**config.mk**
```make
export PLATFORM = asap7
export DESIGN_NAME = pwm_moto_decoder
export DESIGN_NICKNAME = d
export VERILOG_FILES = /design/src/rtl/pwm_moto_decoder.sv
export SDC_FILE = /design/constraint.sdc
export NUM_CORES = 1
export LEC_CHECK = 0
export BUFFER_PORTS_ARGS = -buffer_cell BUFx4_ASAP7_75t_R
export CAP_MARGIN = 20
export CORE_MARGIN = 2.5
export CORE_UTILIZATION = 40
export CORNER = TC
export DETAILED_ROUTE_END_ITERATION = 10
export GPL_ROUTABILITY_DRIVEN = 1
export SLEW_MARGIN = 20
export SYNTH_ARGS = -nofsm -noshare
export SYNTH_HDL_FRONTEND = slang
export SYNTH_SLANG_ARGS = --single-unit
```
**constraint.sdc**
```tcl
# times in ps, capacitances in fF
create_clock -name sys_clk -period 770 [get_ports sys_clk]
set_input_delay 154 -clock sys_clk [delete_from_list [all_inputs] [get_ports sys_clk]]
set_output_delay 154 -clock sys_clk [all_outputs]
set_load 10 [all_outputs]
```
**src/rtl/pwm_moto_decoder.sv**
```systemverilog
// rtl/pwm_moto_decoder.sv - recovers direction, period and high time from motor drive lines
module pwm_moto_decoder #(
    parameter int CNT_W   = 16,
    parameter int TIMEOUT = 1024
) (
    input  logic             sys_clk,
    input  logic             sys_rst,
    input  logic             moto_a,
    input  logic             moto_b,
    output logic             meas_valid,
    output logic [CNT_W-1:0] period,
    output logic [CNT_W-1:0] high_time,
    output logic             direction,
    output logic             running,
    output logic             stalled,
    output logic             fault
);

    localparam logic [CNT_W-1:0] CNT_MAX = '1;
    // A timeout beyond the counter range is clamped so a saturated counter still trips it.
    localparam logic [CNT_W-1:0] TO_VAL =
        (longint'(TIMEOUT) >= ((longint'(1) << CNT_W) - 1)) ? CNT_MAX : CNT_W'(TIMEOUT);

    typedef enum logic [1:0] {IDLE, HIGH, LOW} state_t;

    state_t           state;
    logic             a1, a2, b1, b2, pwm_d;
    logic             dir_cur;
    logic [CNT_W-1:0] per_cnt, hi_cnt;
    logic             pwm, rise, fall, dual, timeout;

    always_comb begin
        pwm     = a2 | b2;
        rise    = pwm & ~pwm_d;
        fall    = ~pwm & pwm_d;
        dual    = a2 & b2;
        timeout = (per_cnt >= TO_VAL);
    end

    always_ff @(posedge sys_clk or posedge sys_rst) begin
        if (sys_rst) begin
            a1      <= 1'b0;
            a2      <= 1'b0;
            b1      <= 1'b0;
            b2      <= 1'b0;
            pwm_d   <= 1'b0;
            per_cnt <= '0;
            hi_cnt  <= '0;
        end else begin
            a1    <= moto_a;
            a2    <= a1;
            b1    <= moto_b;
            b2    <= b1;
            pwm_d <= pwm;
            if (dual) begin
                per_cnt <= '0;
                hi_cnt  <= '0;
            end else if (rise) begin
                per_cnt <= CNT_W'(1);
                hi_cnt  <= CNT_W'(1);
            end else begin
                if (per_cnt != CNT_MAX)
                    per_cnt <= per_cnt + 1'b1;
                // pwm stays low from the fall until the next rise, so hi_cnt holds there.
                if (pwm && hi_cnt != CNT_MAX)
                    hi_cnt <= hi_cnt + 1'b1;
            end
        end
    end

    always_ff @(posedge sys_clk or posedge sys_rst) begin
        if (sys_rst) begin
            state      <= IDLE;
            dir_cur    <= 1'b0;
            meas_valid <= 1'b0;
            period     <= '0;
            high_time  <= '0;
            direction  <= 1'b0;
            running    <= 1'b0;
            stalled    <= 1'b0;
            fault      <= 1'b0;
        end else begin
            meas_valid <= 1'b0;
            fault      <= 1'b0;
            if (dual) begin
                fault   <= 1'b1;
                running <= 1'b0;
                state   <= IDLE;
            end else begin
                case (state)
                    IDLE: begin
                        if (rise) begin
                            dir_cur <= b2;
                            stalled <= 1'b0;
                            state   <= HIGH;
                        end
                    end
                    HIGH: begin
                        if (timeout) begin
                            stalled <= 1'b1;
                            running <= 1'b0;
                            state   <= IDLE;
                        end else if (fall) begin
                            state <= LOW;
                        end
                    end
                    LOW: begin
                        if (rise) begin
                            state <= HIGH;
                            if (b2 == dir_cur) begin
                                meas_valid <= 1'b1;
                                period     <= per_cnt;
                                high_time  <= hi_cnt;
                                direction  <= dir_cur;
                                running    <= 1'b1;
                            end else begin
                                dir_cur <= b2;
                            end
                        end else if (timeout) begin
                            stalled <= 1'b1;
                            running <= 1'b0;
                            state   <= IDLE;
                        end
                    end
                    default: state <= IDLE;
                endcase
            end
        end
    end

endmodule

```
=== Word level (Yosys, flattened, before mapping) ===
Index checks and enable logic that the tools add are counted.

* Output and inout port bits: 37
* Bits of input ports: 4
* Register bits after elaboration: 77

* $lt $le $gt $ge: 1
* Bitwise operators: 7
* Muxes and demuxes: 31
* Add/subtract/negate cells: 2
* Reductions and logical operators: 12
* Equality and inequality tests: 13

{| class="wikitable"
|+ Operators with widths
! kind !! number
|-
| two-way mux 16 bit || 6
|-
| adder 16 x 1 -> 16 bit, second input constant || 2
|-
| inequality test 16 bit, second input constant || 2
|-
| greater-or-equal comparator 16 x 11 -> 1 bit, second input constant || 1
|-
| two-way mux 1 bit || 15
|-
| two-way mux 2 bit || 6
|-
| inequality test 4 bit, second input constant || 3
|-
| nonzero test 3 bit || 4
|-
| inequality test 2 bit, second input constant || 4
|-
| AND reduction 4 bit || 2
|-
| one-hot mux 2 bit (3 select lines) || 1
|-
| AND reduction 5 bit || 1
|-
| one-hot mux 1 bit (2 select lines) || 2
|-
| bitwise AND 1 bit || 3
|-
| inequality test 3 bit, second input constant || 1
|-
| inverter 1 bit || 3
|-
| one-hot mux 1 bit (3 select lines) || 1
|-
| AND reduction 3 bit || 1
|-
| equality test 2 x 1 -> 1 bit, second input constant || 1
|-
| equality test 2 bit, second input constant || 1
|-
| logical NOT 2 bit || 1
|-
| AND reduction 2 bit || 1
|-
| nonzero test 2 bit || 1
|-
| equality test 1 bit || 1
|-
| other kinds (2) || 2
|}

=== Logic depth before layout (Yosys ltp) ===
Gate-level depths: netlist (run 1).

* Depth after elaboration: 7
* Depth in mapped cells: 8
* Gate-level depth less buffers: 6

=== Least setup slack after synthesis (run 1) ===
No wires, ideal clock.

* Path type: register to register
* Start point: reg hi_cnt[1]
* End point: reg hi_cnt[12]
* Stages on the path, launching flop included: 7
* Arrival: 311.9 ps
* Buffers on the path: 1
* Path slack: 439.5 ps
* Setup time: 18.5 ps
* Cells stage by stage: DFFASRHQNx1 > OR5x1 > OR5x1 > BUFx3 > OR5x1 > XOR2x2 > AND2x4

* Word-level cells in the longest chain between the ends: 4
* Elaborated cells on any way between the ends: 7
* Classes of those cells: 1 x add/sub; 1 x eq/ne; 3 x mux; 2 x reduce/logical

{| class="wikitable"
|+ RTL lines
! item !! RTL line !! RTL
|-
| start: declaration || 29 || <nowiki>logic [CNT_W-1:0] per_cnt, hi_cnt;</nowiki>
|-
| start signal: assignment || 66 || <nowiki>hi_cnt <= hi_cnt + 1'b1;</nowiki>
|-
| adder 16 x 1 -> 16 bit || 66 ||
|-
| two-way mux 16 bit || 65 || <nowiki>if (pwm && hi_cnt != CNT_MAX)</nowiki>
|-
| two-way mux 16 bit || 58 || <nowiki>end else if (rise) begin</nowiki>
|-
| two-way mux 16 bit || 55 || <nowiki>if (dual) begin</nowiki>
|}

Several ways; a longest one is shown, not always the timed one. The select of a mux whose other input is x is not followed.
A chain may end at the register's enable or synchronous reset.

=== Worst setup path in the final report (run 1) ===
* Start point: reg b2
* End point: reg per_cnt[3]

* Word-level cells in the longest chain between the ends: 4
* Elaborated cells on any way between the ends: 6
* Classes of those cells: 2 x mux; 3 x bitwise; 1 x reduce/logical

{| class="wikitable"
|+ RTL lines
! item !! RTL line !! RTL
|-
| start: declaration || 27 || <nowiki>logic a1, a2, b1, b2, pwm_d;</nowiki>
|-
| start signal: assignment || 45 || <nowiki>b2 <= 1'b0;</nowiki>
|-
| start signal: assignment || 53 || <nowiki>b2 <= b1;</nowiki>
|-
| bitwise OR 1 bit || 33 || <nowiki>pwm = a2 | b2;</nowiki>
|-
| bitwise AND 1 bit || 34 || <nowiki>rise = pwm & ~pwm_d;</nowiki>
|-
| two-way mux 16 bit || 58 ||
|-
| two-way mux 16 bit || 55 ||
|-
| end signal: assignment || 63 || <nowiki>per_cnt <= per_cnt + 1'b1;</nowiki>
|-
| end: declaration || 29 ||
|}

Several ways; a longest one is shown, not always the timed one.

==> flow_summary_export.csv, run 1 <==
group,metric,value,unit
global_routing,grt-ovfl-total,0,
layout,design_area,65.6,µm²
routing,vias,3564,
sta,rsz0062_at_grt,"false",
hold_path,hold_path_class,"reg -> reg",
sta,period_minus_slack,426,ps
layout,n_fill_cell,713,
layout,regArea,29.2,µm²
synthesis,ys_seq_area_share,53.2,%
global_routing,grt_max_degree,49,
clocking,path_clk_slew,23,ps
critical_path,worstSetupStartpointType,"register",
critical_path,arrival,471,ps
layout,drive_gt1_share,29.9,%
floorplan,start_util,41.5,%
synthesis,syn-cell-area,54.9,µm²
floorplan,fp-row-count,42,
routing,drtAntennaViolNets,0,
clocking,cts-root-buf,"BUFx4",
clocking,max-clock-path-buffers,2,
critical_path,worstSetupPathType,"reg -> reg",
routing,drc,0,
critical_path,critical_path_required,816,ps
routing,wl_per_cell,1.73,µm
routing,dr.pass1.iters,3,
clocking,numCtsBuffers,9,
placement,postPlaceCellArea,63.9,µm²
routing,drtIter0Drc,75,
synthesis,yosysUniqueCellTypes,28,
sta,relSlewSlack,31.1,%
pwr,power_leakage,48.3,nW
clocking,cts_tree,"built",
floorplan,die_w,16.7,µm
placement,gp_congestion,0.533,
synthesis,syn-instance-count,363,
pwr,total_power,0.352,mW
layout,fin_util,49.6,%
global_routing,grt_pass1_wl,1610,µm
critical_path,worstSetupEndpointType,"register",
layout,multi_input_area,22.1,µm²
outcome,status,"finished, final reports clean",
sta,setup_violations,0,
placement,numPortBuffers,40,
synthesis,async_flop_share,100,%
pwr,power_density,5370,nW/µm²
sta,layout_worst_path_cycle_share,55.3,%
sta,worst-slew-pin-transition,220,ps
placement,dp_hpwl,703,µm
clocking,cts_max_level,3,
floorplan,fp.dieArea,279,µm²
floorplan,core_area,132,µm²
sta,finalHoldViolCount,0,
pwr,peakVddDrop,1.67,mV
clocking,clkLatencyLatePin,64,ps
global_routing,grt_use_total,4.44,%
critical_path,path_buf_inv,0,
synthesis,synth-seq-cells,77,
routing,wl,982,µm
synthesis,yosys_warnings,1,
sta,tns,0,ps
critical_path,crit_path_max_incr_delay,112,ps
critical_path,crit_path_cell_trace,"OR2x2 > AO21x1 > AND5x1 > OR3x1 > AND3x1",
synthesis,syn_area_per_cell,0.151,µm²
floorplan,dieHeight,16.7,µm
layout,finalNetCount,482,
floorplan,ioPinCount,41,
clocking,cts_setup_buffers,0,
layout,syn_to_final_growth,19.5,%
sta,fin_skew,4.35,ps
synthesis,ys.flop_type,"DFFASRHQNx1",
critical_path,path_delay_family,"simple AND/OR/NAND/NOR gates",
critical_path,critPathSlowestCell,"AND5x1",
clocking,post_cts_resized,0,
run,drv_cap,0,
global_routing,grt_pass1_vias,3241,
layout,num_antenna_cells,0,
sta,drv_slew,0,
critical_path,cp_max_fo,31,
clocking,cts_hold_buf,0,
clocking,clock_sinks,77,
routing,via_per_inst,6.30,
sta,fmax,2.35,GHz
## flip-flops by register name, indices dropped and copies added, names as in the netlist
| name | cells |
|---|---|
| period | 16 |
| b2 | 1 |
| a1 | 1 |
| a2 | 1 |
| meas_valid | 1 |
| per_cnt | 16 |
| high_time | 16 |
| state | 2 |
| stalled | 1 |
| direction | 1 |
| pwm_d | 1 |
| hi_cnt | 16 |
| dir_cur | 1 |
| fault | 1 |
| running | 1 |
| b1 | 1 |
## layer usage
metal	up-vias	share of wire, %	wire length (µm)	track usage (%)
M7	-	0	0	0
M6	0	0	0	0
M5	0	2.4	24	1.38
M4	35	8.7	85	2.05
M3	155	47	460	8.19
M2	2011	42	412	10.1
M1	1363	-	-	-
## placed cells by master, fill, tap and decap left out, types with 3 or more instances in the layout
cell / synthesis / final
AND2x4: 3 / 3
OR5x1: 8 / 8
OAI21x1: 17 / 17
INVx2: 2 / 3
OR3x1: 24 / 24
OA211x2: 11 / 11
DFFASRHQNx1: 77 / 77
XNOR2x2: 4 / 4
NAND2x1: 31 / 31
AND3x1: 11 / 11
XOR2x2: 7 / 7
OR2x2: 10 / 10
AND4x1: 4 / 4
AO21x1: 9 / 9
NOR3x1: 3 / 3
INVx1: 55 / 54
BUFx2: 10 / 3
OR4x1: 11 / 11
TIEHIx1: 1 / 77
BUFx4: 0 / 49
OA21x2: 41 / 41
NOR2x1: 7 / 7
AND2x2: 7 / 7
## through the flow
step | instances | setup WS, ps | hold slack (ps)
after floorplan | 439 | 416 | 46.6
after global placement | 551 | 345 | 47.0
after detailed placement | 551 | 345 | 47.8
after CTS | 566 | 343 | 47.3
after global routing | 566 | 324 | 49.7
final | 566 | 344 | 46.8
## final timing paths
kind                         start  slack, ps  cells after the start             to
setup / recovery                b2        344                      5     per_cnt[3]
hold / removal                  a1         47                      1             a2
setup reg to reg                b2        344                      5     per_cnt[3]
hold reg to reg                 a1         47                      1             a2
max in group asynchronous  sys_rst        520                      3      period[4]
min in group asynchronous  sys_rst        120                      2  high_time[12]
## power breakdown
group | switching, mW | total, mW | internal [mW]
registers | 0.0110 | 0.124 | 0.113
clock network | 0.0382 | 0.0781 | 0.0399
logic | 0.0974 | 0.151 | 0.0532
## Yosys cell counts (all sizes together), types with 9 or more instances
library cell | number | area [µm²]
OA211 | 11 | 1.28
OA21 | 41 | 4.18
AND2 | 10 | 1.05
OR4 | 11 | 1.12
DFFASRHQN | 77 | 29.2
OAI21 | 17 | 1.98
NAND2 | 31 | 2.71
OR2 | 10 | 0.875
INV | 57 | 2.52
OR3 | 24 | 2.10
BUF | 14 | 1.08
AND3 | 11 | 0.962
AO21 | 9 | 0.787
## cell families after synthesis
logic type / after synthesis / share of synthesized area (%)
XOR/XNOR: 11 / 3.21
AO/OA/AOI/OAI: 80 / 15.5
AND/OR/NAND/NOR: 123 / 21.5
other: 1 / 0.0797
buffers and inverters: 71 / 6.56
flip-flops: 77 / 53.2
## layout make-up
type,instances,area share [%]
Tie cell,77,5.14
Tap cell,84,3.73
Sequential cell,77,44.5
Multi-Input combinational cell,214,33.6
Inverter,57,3.87
Timing Repair Buffer,42,6.49
Clock buffer,15,2.62
Power figures use the tool's default switching activity.
==> run 2: changes to the inputs <==
Clock period 770 ps to 360 ps, I/O delays scaled along.
==> run 2 against run 1 <==
Clock power up 110%. Global-route usage up 0.089 points. Maximum frequency increased by 28%. Critical endpoint is now per_cnt[2]. Total power increased by 110%. Highest routed layer unchanged. Setup slack worse by 320 ps.
==> flow_summary_export.csv, run 2 (synthesized netlist as in run 1, its figures left out) <==
group,metric,value,unit
sta,fin_skew,3.88,ps
pwr,power_density,11300,nW/µm²
layout,mostFrequentLayoutCells,"DFFASRHQNx1, TIEHIx1, INVx1",
sta,worst-slew-pin-transition,139,ps
floorplan,dieHeight,16.7,µm
hold_path,hold_path_class,"in -> reg",
run,drv_cap,0,
clocking,clock_sinks,77,
clocking,numCtsBuffers,9,
placement,numPortBuffers,40,
critical_path,cp_max_fo,12,
critical_path,crit_path_cell_trace,"OR4x1 > NOR3x1 > AND5x1 > BUFx3 > OAI21x1 > OA211x2",
critical_path,r2r-end,"per_cnt[2]",
clocking,path_clk_slew,23,ps
hold_path,hp-start,"moto_b",
routing,dr.pass1.iters,2,
routing,wl_m4,78,µm
pwr,power_leakage,51.5,nW
routing,drt-m2-wl,414,µm
sta,relSlewSlack,56.5,%
sta,period_minus_slack,333,ps
clocking,cts_max_level,3,
placement,gp_congestion,0.566,
critical_path,crit_path_max_incr_delay,80,ps
critical_path,worstSetupPathType,"reg -> reg",
layout,final_cells,583,
pwr,peakVddDrop,3.51,mV
layout,drive_gt1_share,32.3,%
critical_path,path_buf_inv,1,
sta,rsz0062_at_grt,"false",
routing,drtIter0Drc,98,
global_routing,grt-ovfl-total,0,
placement,post-place-cells,568,
critical_path,worstSetupStartpointType,"register",
layout,num_antenna_cells,0,
critical_path,reg2reg_slack,27,ps
clocking,cts-root-buf,"BUFx4",
routing,vias,3721,
critical_path,critical_path_required,420,ps
routing,wl_m3,503,µm
clocking,clkLatencyLatePin,64,ps
global_routing,grt_pass1_wl,1650,µm
critical_path,path_delay_family,"simple AND/OR/NAND/NOR gates",
sta,setup_violations,0,
critical_path,critPathSlowestCell,"AND5x1",
routing,drtAntennaViolNets,0,
clocking,post_cts_resized,0,
critical_path,worstSetupEndpointType,"register",
routing,highest_layer,"M5",
placement,dp_hpwl,748,µm
global_routing,grt_pass1_vias,3276,
clocking,cts_setup_buffers,0,
outcome,status,"finished, final reports clean",
critical_path,reg2regPathDepth,6,
routing,via_per_inst,6.38,
routing,drc,0,
floorplan,core_area,132,µm²
critical_path,arrival,393,ps
sta,finalHoldViolCount,0,
global_routing,grt_use_total,4.53,%
sta,drv_slew,0,
sta,layout_worst_path_cycle_share,92.5,%
clocking,max-clock-path-buffers,2,
clocking,cts_hold_buf,0,
global_routing,grt_max_degree,50,
clocking,cts_tree,"built",
floorplan,start_util,41.5,%
hold_path,hold_end,"b1",
sta,tns,0,ps
hold_path,hold_path_depth,1,
critical_path,timing.rr.start,"per_cnt[2]",
floorplan,ioPinCount,41,
sta,fmax,3.00,GHz
floorplan,die_w,16.7,µm
floorplan,fp.dieArea,279,µm²
routing,wl,1030,µm
layout,fin_util,50.8,%
floorplan,fp-row-count,42,
layout,finalNetCount,499,
layout,syn_to_final_growth,22.4,%
routing,wl_per_cell,1.77,µm
[run 2: cell count changes in the layout (fill, tap and decap cells not counted)]
cell    change
BUFx8       +1
BUFx2       -3
BUFx6f      +1
INVx3       +3
BUFx3      +15
[run 2: metrics by stage]
stage | worst slack (ps) | power (mW) | area (µm²) | hold WS (ps)
2_1_floorplan | 29.5 | 0.513 | 58.2 | 46.6
3_3_place_gp | 35.8 | 0.603 | 65.5 | 47.3
3_5_place_dp | 33.3 | 0.604 | 65.5 | 47.7
4_1_cts | 27.7 | 0.767 | 67.2 | 10.8
5_1_grt | 22.1 | 0.786 | 67.2 | 8.07
6_report | 26.9 | 0.758 | 67.2 | 13.9
[run 2: area by class of cell]
cell class | instances | area [µm²]
fillers | 731 | 65.1
flip-flops and latches | 77 | 29.2
multi-input cells | 214 | 22.1
repair buffers | 59 | 5.92
tie cells | 77 | 3.37
inverters | 57 | 2.54
well taps | 84 | 2.45
clock buffers | 12 | 1.47
clock inverters | 3 | 0.219
[run 2: per-layer routing]
| metal | vias up | GRT usage (%) |
|---|---|---|
| M7 | - | 0 |
| M6 | 0 | 0 |
| M5 | 0 | 1.65 |
| M4 | 37 | 1.74 |
| M3 | 179 | 8.87 |
| M2 | 2108 | 9.84 |
| M1 | 1397 | - |
[run 2: worst register-to-register path: stages (launching register included)]
cell	delay [ps]
DFFASRHQNx1	78
OR4x1	58
NOR3x1	24
AND5x1	80
BUFx3	42
OAI21x1	10
OA211x2	37
[run 2: worst max-delay path by stage]
stage                          start          to  slack, ps  cells after the start
after global routing      per_cnt[2]  per_cnt[2]         22                      6
final                     per_cnt[2]  per_cnt[2]         27                      6
after floorplan            hi_cnt[1]  hi_cnt[12]         30                      6
after CTS                  hi_cnt[3]  hi_cnt[14]         28                      5
after global placement     hi_cnt[4]  hi_cnt[12]         36                      5
after detailed placement   hi_cnt[3]  hi_cnt[12]         33                      5
[run 2: where the power goes]
part / total, mW / internal [mW] / switching, mW / leakage (nW)
clock: 0.164 / 0.0783 / 0.0855 / 2.09
combinational: 0.335 / 0.119 / 0.215 / 37.6
sequential: 0.259 / 0.241 / 0.0180 / 11.8
total: 0.758 / 0.439 / 0.319 / 51.5
